<file path="config.mk">
export PLATFORM = ihp-sg13g2
export DESIGN_NAME = evm_ballot_unit
export DESIGN_NICKNAME = d
export VERILOG_FILES = /design/src/rtl/evm_ballot_unit.sv
export SDC_FILE = /design/constraint.sdc
export NUM_CORES = 1
export LEC_CHECK = 0
export BUFFER_PORTS_ARGS = -buffer_cell sg13g2_buf_1
export CAP_MARGIN = 20
export CORE_ASPECT_RATIO = 0.6
export CORE_MARGIN = 24
export CORE_UTILIZATION = 60
export DETAILED_ROUTE_END_ITERATION = 12
export GPL_TIMING_DRIVEN = 0
export PLACE_DENSITY = 0.85
export SLEW_MARGIN = 20
export SYNTH_ARGS = -nofsm -noshare
export SYNTH_HDL_FRONTEND = slang
export SYNTH_SLANG_ARGS = --single-unit
</file>
<file path="constraint.sdc">
create_clock -name clk -period 1.7 [get_ports clk]
set_clock_uncertainty 0.2 [all_clocks]
set_input_delay 0.17 -clock clk [delete_from_list [all_inputs] [get_ports clk]]
set_output_delay 0.17 -clock clk [all_outputs]
set_load 0.1 [all_outputs]
</file>
<file path="src/rtl/evm_ballot_unit.sv">
// evm_ballot_unit: conditions three candidate buttons and gates them into one vote per issued ballot.
// Optional BALLOT_TIMEOUT_EN expires an unused ballot after TIMEOUT_CYCLES in READY.
module evm_ballot_unit #(
  parameter int DEBOUNCE_CYCLES = 16,
  parameter int LOCKOUT_CYCLES  = 32,
  parameter int TIMEOUT_CYCLES  = 1000
) (
  input  logic clk,
  input  logic rst,
  input  logic btn_a,
  input  logic btn_b,
  input  logic btn_c,
  input  logic ballot_issue,
  input  logic poll_open,
  output logic vote_a,
  output logic vote_b,
  output logic vote_c,
  output logic ready_led,
  output logic busy,
  output logic reject,
  output logic timeout
);
  typedef enum logic [1:0] {IDLE, READY, CAST, LOCK} state_t;
  logic [2:0] btn, sync1_q, sync2_q, deb_q, deb_d, deb_prev_q, press_q, press_d;
  logic [2:0][15:0] cnt_q, cnt_d;
  state_t state_q;
  logic bi_q, ready_q, busy_q, reject_q, bi_rise, single;
  logic [2:0] vote_q;
  logic [15:0] lock_q;
`ifdef BALLOT_TIMEOUT_EN
  logic [23:0] tmo_q;
  logic timeout_q;
  assign timeout = timeout_q;
`else
  assign timeout = 1'b0;
`endif
  assign btn = {btn_c, btn_b, btn_a};
  always_comb begin
    deb_d = deb_q;
    cnt_d = '0;
    for (int i = 0; i < 3; i++) begin
      deb_d[i] = (sync2_q[i] != deb_q[i] && cnt_q[i] == 16'(DEBOUNCE_CYCLES - 1)) ? ~deb_q[i] : deb_q[i];
      cnt_d[i] = (sync2_q[i] != deb_q[i] && cnt_q[i] != 16'(DEBOUNCE_CYCLES - 1)) ? cnt_q[i] + 16'd1 : 16'd0;
    end
    press_d = deb_q & ~deb_prev_q;
  end
  always_ff @(posedge clk) begin
    if (rst) begin
      sync1_q    <= '0;
      sync2_q    <= '0;
      deb_q      <= '0;
      deb_prev_q <= '0;
      press_q    <= '0;
      cnt_q      <= '0;
    end else begin
      sync1_q    <= btn;
      sync2_q    <= sync1_q;
      deb_q      <= deb_d;
      deb_prev_q <= deb_q;
      press_q    <= press_d;
      cnt_q      <= cnt_d;
    end
  end
  assign bi_rise = ballot_issue & ~bi_q;
  // a press is only clean if no other button is already held down
  assign single = $onehot(press_q) && ((deb_q & ~press_q) == 3'b000);
  always_ff @(posedge clk) begin
    if (rst) begin
      state_q  <= IDLE;
      bi_q     <= 1'b0;
      lock_q   <= '0;
      vote_q   <= '0;
      ready_q  <= 1'b0;
      busy_q   <= 1'b0;
      reject_q <= 1'b0;
`ifdef BALLOT_TIMEOUT_EN
      tmo_q     <= '0;
      timeout_q <= 1'b0;
`endif
    end else begin
      bi_q     <= ballot_issue;
      vote_q   <= '0;
      reject_q <= 1'b0;
`ifdef BALLOT_TIMEOUT_EN
      timeout_q <= 1'b0;
`endif
      if (!poll_open && state_q != CAST) begin
        state_q <= IDLE;
        ready_q <= 1'b0;
        busy_q  <= 1'b0;
        lock_q  <= '0;
`ifdef BALLOT_TIMEOUT_EN
        tmo_q   <= '0;
`endif
      end else begin
        case (state_q)
          IDLE: if (bi_rise) begin
            state_q <= READY;
            ready_q <= 1'b1;
`ifdef BALLOT_TIMEOUT_EN
            tmo_q   <= '0;
`endif
          end
          READY: if (single) begin
            state_q <= CAST;
            ready_q <= 1'b0;
            vote_q  <= press_q;
          end else begin
            reject_q <= |press_q;
`ifdef BALLOT_TIMEOUT_EN
            if (tmo_q == 24'(TIMEOUT_CYCLES - 1)) begin
              state_q   <= IDLE;
              ready_q   <= 1'b0;
              timeout_q <= 1'b1;
            end else tmo_q <= tmo_q + 24'd1;
`endif
          end
          CAST: begin
            state_q <= poll_open ? LOCK : IDLE;
            busy_q  <= poll_open;
            lock_q  <= '0;
          end
          default: if (lock_q == 16'(LOCKOUT_CYCLES - 1)) begin
            state_q <= IDLE;
            busy_q  <= 1'b0;
          end else lock_q <= lock_q + 16'd1;
        endcase
      end
    end
  end
  assign {vote_c, vote_b, vote_a} = vote_q;
  assign ready_led = ready_q;
  assign busy      = busy_q;
  assign reject    = reject_q;
endmodule

</file>
# After elaboration in Yosys (flattened, before gate mapping)
# Cells that the tools add are included.
[classes]
n_reduce_logical = 26
eq_ne = 17
n_addsub = 6
n_bitwise = 15
muxes = 12
[op_table]
columns = ["operator", "count"]
rows = [
  ["adder 16 x 1 -> 16 bit (second input constant)", 4],
  ["equality test 16 x 4 -> 1 bit (second input constant)", 3],
  ["inequality test 16 x 4 -> 1 bit (second input constant)", 3],
  ["one-hot mux 16 bit (2 select lines)", 1],
  ["equality test 16 x 5 -> 1 bit (second input constant)", 1],
  ["two-way mux 16 bit", 1],
  ["NOT 1 bit", 10],
  ["OR reduction 2 bit", 5],
  ["logical AND 1 bit", 8],
  ["two-way mux 2 bit", 4],
  ["OR reduction 4 bit", 2],
  ["bitwise AND 3 bit", 2],
  ["inequality test 2 bit (second input constant)", 3],
  ["NOT 3 bit", 2],
  ["one-hot mux 2 bit (3 select lines)", 1],
  ["AND reduction 3 bit", 2],
  ["equality test 2 x 1 -> 1 bit (second input constant)", 2],
  ["one-hot mux 1 bit (2 select lines)", 2],
  ["AND reduction 2 bit", 2],
  ["nonzero test 2 bit", 2],
  ["nonzero test 4 bit", 1],
  ["zero test 3 bit", 1],
  ["two-way mux 1 bit", 3],
  ["inequality test 1 bit", 3],
  ["other kinds (8)", 8],
]
[word_totals]
out_inout_bits = 7
word_cells = 93
reg_bits = 88
in_bits = 7

# Longest topological paths before layout
# Gate-level depths: netlist of run 1.
[depth]
depth_word = 6
mapped_depth = 6
mapped_depth_nobuf = 4

# Worst setup path after synthesis of run 1
# No wires, ideal clock.
[synth_timing]
path_kind = "register to register"
startpoint = "register state_q[1]"
endpoint = "register lock_q[15]"
path_slack_ps = 525
setup_time_ps = 124
synth_period_minus_slack_ps = 1175
t_arrival_ps = 851
path_buffers = 2
path_stages_with_launch = 7
t_required_ps = 1376
cell_sequence = "dfrbpq_1 > buf_8 > nand4_1 > buf_4 > or3_1 > or3_1 > a21oi_1"
[synth_via]
elab_chain_len = 4
word_cells_on_any_way = 11
classes_between = "eq/ne: 4; mux: 1; bitwise: 1; reduce/logical: 5"
[synth_lines]
columns = ["item", "line_no", "rtl"]
rows = [
  ["start, declared", "26", "state_t state_q;"],
  ["start signal, assigned", "119", "state_q <= poll_open ? LOCK : IDLE;"],
  ["equality test 2 x 1 -> 1 bit / zero test 2 bit (equally long branches)", "96", "case (state_q)"],
  ["OR reduction 2 bit (no source line)", "-", ""],
  ["NOT 1 bit (no source line)", "-", ""],
  ["AND reduction 2 bit (no source line)", "-", ""],
  ["end signal, assigned", "126", "end else lock_q <= lock_q + 16'd1;"],
  ["end, declared", "29", "logic [15:0] lock_q;"],
]
# Parallel ways exist; a longest one is shown, timed or not.
# A chain may end at the register's enable or synchronous reset.

# Worst setup path after layout of run 1
[layout_timing]
startpoint = "input port rst"
endpoint = "register lock_q[10]"
[layout_via]
elab_chain_len = 1
[layout_lines]
columns = ["item", "line_no", "rtl"]
rows = [
  ["start, declared", "9", "input logic rst,"],
  ["OR reduction 2 bit (no source line)", "-", ""],
]
# No other way between the ends.

==> results.tsv, run 1 <==
metric	value	unit
rsz0062_at_grt	false	
min-delay-start	deb_prev_q[2]	
path_cells	dlygate4sd3_1 -> buf_2 -> buf_1 -> nor2b_1 -> nand2b_1 -> buf_2 -> buf_1 -> nor2_1	
clockBufferDepth	2	
setup_viol	0	
port_buffers	11	
rows	22	
coreArea	12100	sq um
fin_nets	558	
syn_inst	419	
reg2reg_from	state_q[1]	
syn_avg_cell_area	18.2	sq um
h-tree-depth	4	
ant_nets	0	
numCtsBuffers	17	
ys_top_cells_by_area	dfrbpq_1, xnor2_1, nor2_1	
min_period	1600	ps
ys_ff_latch	88	
die_h	135	um
drt_iter0_markers	225	
status	complete, but fails checks	
final_util	0.769	
cts_setup_buffers	0	
ff_latch_area	4310	sq um
num_vias	3127	
yosys.area.top_type	dfrbpq_1	
max-cap-violations	0	
cp-end-kind	flop	
violations	fanout limit	
drc	0	
finalCritPeriodShare	0.939	
areaGrowthSynthToFinish	22.0	%
start_util	0.631	
drt-pass1-iter-count	6	
grt_util_all_layers	0.0626	
antenna_found_initial	0	
drv_fanout	1	
nWellTaps	0	
die_w	194	um
synthesis.area	7630	sq um
clock-sinks	88	
fmax	626	MHz
clockRootBuffer	buf_8	
multi_input_area	3100	sq um
worstMarginPinSlew	433	ps
clkTransAtPathRegs	30	ps
synth_top_area_frac	0.565	
critical_path_class	input pin to flop	
cpPeakStageDelay	370	ps
drive_gt1_frac	0.0503	
reg2regPathDepth	6	
final_hold_viol_count	0	
pwr_density_cell	532	nW/um^2
tns	0	ps
dieArea	26200	sq um
r2r_setup_slack	140	ps
hold_depth	1	
path_max_fanout	8	
p_leak	234	nW
seq_area_frac_synth	0.565	
worstSetupPathDepth	8	
clk_latency	300	ps
dp_hpwl	7880	um
irDropWorstVdd	6.51	mV
gr-total-overflow	0	
vias_per_cell	5.61	
grt_pass1_vias	3264	
place_congestion	0.462	
start_kind	input pin	
fillers	473	
worstReg2RegEnd	ready_led	
cts_tree	done	
grt_first_pass_wirelength	19000	um
ios	14	
cp_num_buf_inv	5	
yosysWarnings	1	
maxSlewViolCount	0	
num_antenna_cells	0	
post_drt_wl_per_cell	20.2	um
slew_headroom	0.827	
required	1670	ps
hp-class	flop to flop	
yosysUniqueCellTypes	31	
arrival	1560	ps
cpMaxStageDelayCell	dlygate4sd3_1	
whs_endpoint	press_q[2]	
crit_family	buffers and inverters	
ctsResizeCount	0	
grt_max_degree	17	
drt-total-wl	11300	um
==> report_power, final <==
part	total [mW]	switching (mW)	internal, mW
Sequential	2.82	0.00507	2.82
Clock	2.05	0.629	1.42
Combinational	0.0820	0.0561	0.0259
Total	4.95	0.690	4.26
==> cell usage after synthesis <==
| cell | instances |
|---|---|
| a22oi_1 | 1 |
| buf_8 | 1 |
| or2_1 | 5 |
| tiehi | 1 |
| xnor2_1 | 37 |
| tielo | 1 |
| a21o_1 | 1 |
| and3_1 | 3 |
| inv_1 | 8 |
| a221oi_1 | 1 |
| or2_2 | 1 |
| and4_1 | 5 |
| nor4_1 | 28 |
| nand3_1 | 22 |
| nand4_1 | 20 |
| nand2b_1 | 9 |
| and2_1 | 3 |
| nand2_2 | 1 |
| a21oi_1 | 13 |
| buf_4 | 1 |
| nor2b_1 | 20 |
| buf_2 | 7 |
| o21ai_1 | 7 |
| nand2_1 | 19 |
| or3_1 | 4 |
| xor2_1 | 19 |
| nor3_1 | 16 |
| buf_1 | 8 |
| nor2_1 | 65 |
| mux2_1 | 4 |
| dfrbpq_1 | 88 |
==> registers in the layout, indices dropped and copies added (netlist names), 2 cells and up <==
name	count
lock_q	16
vote_q	3
sync1_q	3
cnt_q	48
deb_q	3
press_q	3
sync2_q	3
state_q	2
deb_prev_q	3
==> routing by layer <==
metal,track usage,wire length (um)
Metal5,0,0
Metal4,0.000696,343
Metal3,0.0997,4970
Metal2,0.157,5970
==> metrics by stage <==
stage / worst slack [ps] / area, sq um / instances / hold slack, ps / power [mW]
floorplan: 525 / 8260 / 506 / 14.4 / 2.90
global placement: 393 / 8340 / 517 / 18.0 / 2.91
detailed placement: 184 / 8400 / 525 / 27.4 / 2.91
CTS: 111 / 9310 / 557 / 27.2 / 4.98
global route: 41.3 / 9310 / 557 / 41.4 / 5.08
finish: 103 / 9310 / 557 / 30.0 / 4.95
==> cells in the final DEF (no fill, tap or decap), types with 4 or more instances in the layout <==
master | synthesis | final
dfrbpq_1 | 88 | 88
tiehi | 1 | 88
nor2_1 | 65 | 65
xnor2_1 | 37 | 37
nor4_1 | 28 | 28
buf_1 | 8 | 27
nand3_1 | 22 | 22
nand4_1 | 20 | 20
nor2b_1 | 20 | 20
xor2_1 | 19 | 19
nand2_1 | 19 | 19
inv_1 | 8 | 16
nor3_1 | 16 | 16
buf_16 | 0 | 16
a21oi_1 | 13 | 13
nand2b_1 | 9 | 9
buf_2 | 7 | 7
o21ai_1 | 7 | 7
dlygate4sd3_1 | 0 | 7
and4_1 | 5 | 5
or2_1 | 5 | 5
mux2_1 | 4 | 4
or3_1 | 4 | 4
==> logic make-up after synthesis <==
logic type      Yosys count  synth area share
simple gates            221             0.262
flops                    88             0.565
compound gates           23            0.0288
mux                       4           0.00951
xor+xnor                 56             0.107
other cells               2           0.00190
buf+inv                  25            0.0266
==> worst max path at each step <==
stage	from	end
detailed placement	cnt_q[16]	cnt_q[26]
finish	rst	lock_q[10]
global placement	cnt_q[32]	cnt_q[36]
global route	rst	cnt_q[44]
CTS	rst	lock_q[10]
floorplan	state_q[1]	lock_q[15]
==> final cells by class <==
type | count | share of cell area
buffer | 17 | 0.0172
clock buffer | 17 | 0.0805
clock inverter | 8 | 0.00468
inverter | 8 | 0.00468
multi-input combinational | 304 | 0.333
sequential | 88 | 0.463
tie | 89 | 0.0694
timing repair buffer | 26 | 0.0271
==> what timing repair did <==
| action | CTS | global route |
|---|---|---|
| hold endpoints to repair | 13 | 0 |
| hold buffers | 7 | 0 |
| endpoints found under the setup margin | 0 | 0 |
Note: power is estimated with default switching activity, not from simulation.
==> inputs of run 2 (changes only) <==
--- a/config.mk
+++ b/config.mk
@@ -9,10 +9,11 @@
 export CAP_MARGIN = 20
 export CORE_ASPECT_RATIO = 0.6
 export CORE_MARGIN = 24
-export CORE_UTILIZATION = 60
+export CORE_UTILIZATION = 62
+export CTS_BUF_LIST = sg13g2_buf_8
 export DETAILED_ROUTE_END_ITERATION = 12
 export GPL_TIMING_DRIVEN = 0
-export PLACE_DENSITY = 0.85
+export PLACE_DENSITY = 0.87
 export SLEW_MARGIN = 20
 export SYNTH_ARGS = -nofsm -noshare
 export SYNTH_HDL_FRONTEND = slang
==> results.tsv, run 2 (synthesis results as in run 1) <==
metric	value	unit
largest_register_ffs	48	
cts_tree	done	
coreArea	11900	sq um
violations	fanout limit	
drive_gt1_frac	0.0572	
reg_top3	cnt_q: 48 flops, lock_q: 16 flops	
worstSetupPathDepth	8	
worstMarginPinSlew	439	ps
ant_nets	0	
h-tree-depth	4	
pwr_density_cell	463	nW/um^2
irDropWorstVdd	3.34	mV
start_util	0.641	
gr-total-overflow	0	
drt_iter0_markers	197	
num_antenna_cells	0	
reg2regPathDepth	6	
cpPeakStageDelay	360	ps
fmax	626	MHz
grt_pass1_vias	3186	
fillers	501	
antenna_found_initial	0	
min_period	1600	ps
max-cap-violations	0	
areaGrowthSynthToFinish	17.9	%
fin_area	9000	sq um
cp-endpoint	cnt_q[38]	
clock-sinks	88	
critical_path_class	input pin to flop	
final_cell_mix	dfrbpq_1, tiehi, nor2_1	
post_drt_wl_per_cell	19.9	um
clockRootBuffer	buf_8	
setup_viol	0	
grt_util_all_layers	0.0619	
drc	0	
reg2reg_from	state_q[1]	
arrival	1500	ps
place_congestion	0.474	
numCtsBuffers	17	
slew_headroom	0.825	
drt-total-wl	11100	um
wirelength_metal2	5780	um
crit_family	buffers and inverters	
cp-end-kind	flop	
crit_start	rst	
die_w	191	um
worstReg2RegEnd	ready_led	
clkTransAtPathRegs	30	ps
hp-class	flop to flop	
required	1600	ps
fin_nets	560	
path_max_fanout	8	
path_cells	dlygate4sd3_1 -> buf_2 -> buf_1 -> nand2b_1 -> nand2b_1 -> buf_2 -> buf_1 -> nor2_1	
final_hold_viol_count	0	
tns	0	ps
die_h	134	um
drv_fanout	1	
metal4_length	301	um
wl_metal3	5030	um
rsz0062_at_grt	false	
grt_first_pass_wirelength	18500	um
start_kind	input pin	
port_buffers	11	
placed_area	8400	sq um
ios	14	
cpMaxStageDelayCell	dlygate4sd3_1	
clk_latency	230	ps
clockBufferDepth	2	
status	complete, but fails checks	
vias_per_cell	5.65	
num_vias	3160	
dp_hpwl	8230	um
grt_max_degree	17	
cp_num_buf_inv	5	
maxSlewViolCount	0	
drt-pass1-iter-count	4	
r2r_setup_slack	130	ps
nWellTaps	0	
dieArea	25600	sq um
finalCritPeriodShare	0.940	
largest-register	cnt_q	
rows	22	
p_leak	226	nW
## run 2: cell count changes in the layout (fill, tap and decap cells not counted), moves of 2 or more
cell,previous run,this run
buf_16,16,0
buf_8,2,18
buf_1,27,29
nor2b_1,20,18
nor2b_2,0,2
## run 2: timing repair
| action | 4_1_cts | 5_1_grt |
|---|---|---|
| setup buffers | 0 | 2 |
| hold buffers | 7 | 0 |
| endpoints found under the setup margin | 0 | 9 |
| gates resized for setup | 0 | 4 |
| endpoints found under the hold margin | 7 | 0 |
## run 2: worst min path at each step
stage | endpoint | start | cells past startpoint | slack [ps]
floorplan | press_q[0] | deb_prev_q[0] | 1 | 10
global placement | press_q[2] | deb_prev_q[2] | 1 | 20
detailed placement | press_q[0] | deb_prev_q[0] | 1 | 20
CTS | press_q[0] | deb_prev_q[0] | 1 | 30
global route | press_q[1] | deb_prev_q[1] | 1 | 40
finish | press_q[2] | deb_prev_q[2] | 1 | 30
## run 2: per-layer routing
metal	share of wire	track usage	vias up
Metal5	0.0031	0	-
Metal4	0.027	0.00160	2
Metal1	-	-	1692
Metal2	0.52	0.150	1410
Metal3	0.45	0.102	56
## run 2: layout make-up
class | count | area [sq um] | share of cell area
Buffer | 17 | 160 | 0.0177
Clock buffer | 17 | 401 | 0.0446
Clock inverter | 8 | 43.5 | 0.00484
Inverter | 8 | 43.5 | 0.00484
Multi-Input combinational cell | 304 | 3120 | 0.347
Sequential cell | 88 | 4310 | 0.479
Tie cell | 89 | 646 | 0.0718
Timing Repair Buffer | 28 | 267 | 0.0296
## run 2: stage by stage
step           utilization  power (mW)  setup slack (ps)  std cells  hold WS (ps)
2_1_floorplan            -        2.90               525        506          14.4
3_3_place_gp         0.701        2.91               355        517          18.9
3_5_place_dp         0.706        2.91               199        525          21.6
4_1_cts              0.753        4.19              34.4        557          29.7
5_1_grt              0.756        4.28              3.14        559          41.9
6_report             0.756        4.17               101        559          29.4
## run 2: worst reg2reg max path, stage delays in order (launching register included)
cell and delay, ps:
dfrbpq_1 190, buf_8 80, buf_1 150, nor2b_2 180, o21ai_1 70, a221oi_1 160, dlygate4sd3_1 420
## run 2: where the power goes
part / internal (mW) / total, mW / switching [mW]
clock network: 0.742 / 1.27 / 0.524
registers: 2.81 / 2.82 / 0.00527
logic: 0.0264 / 0.0831 / 0.0567
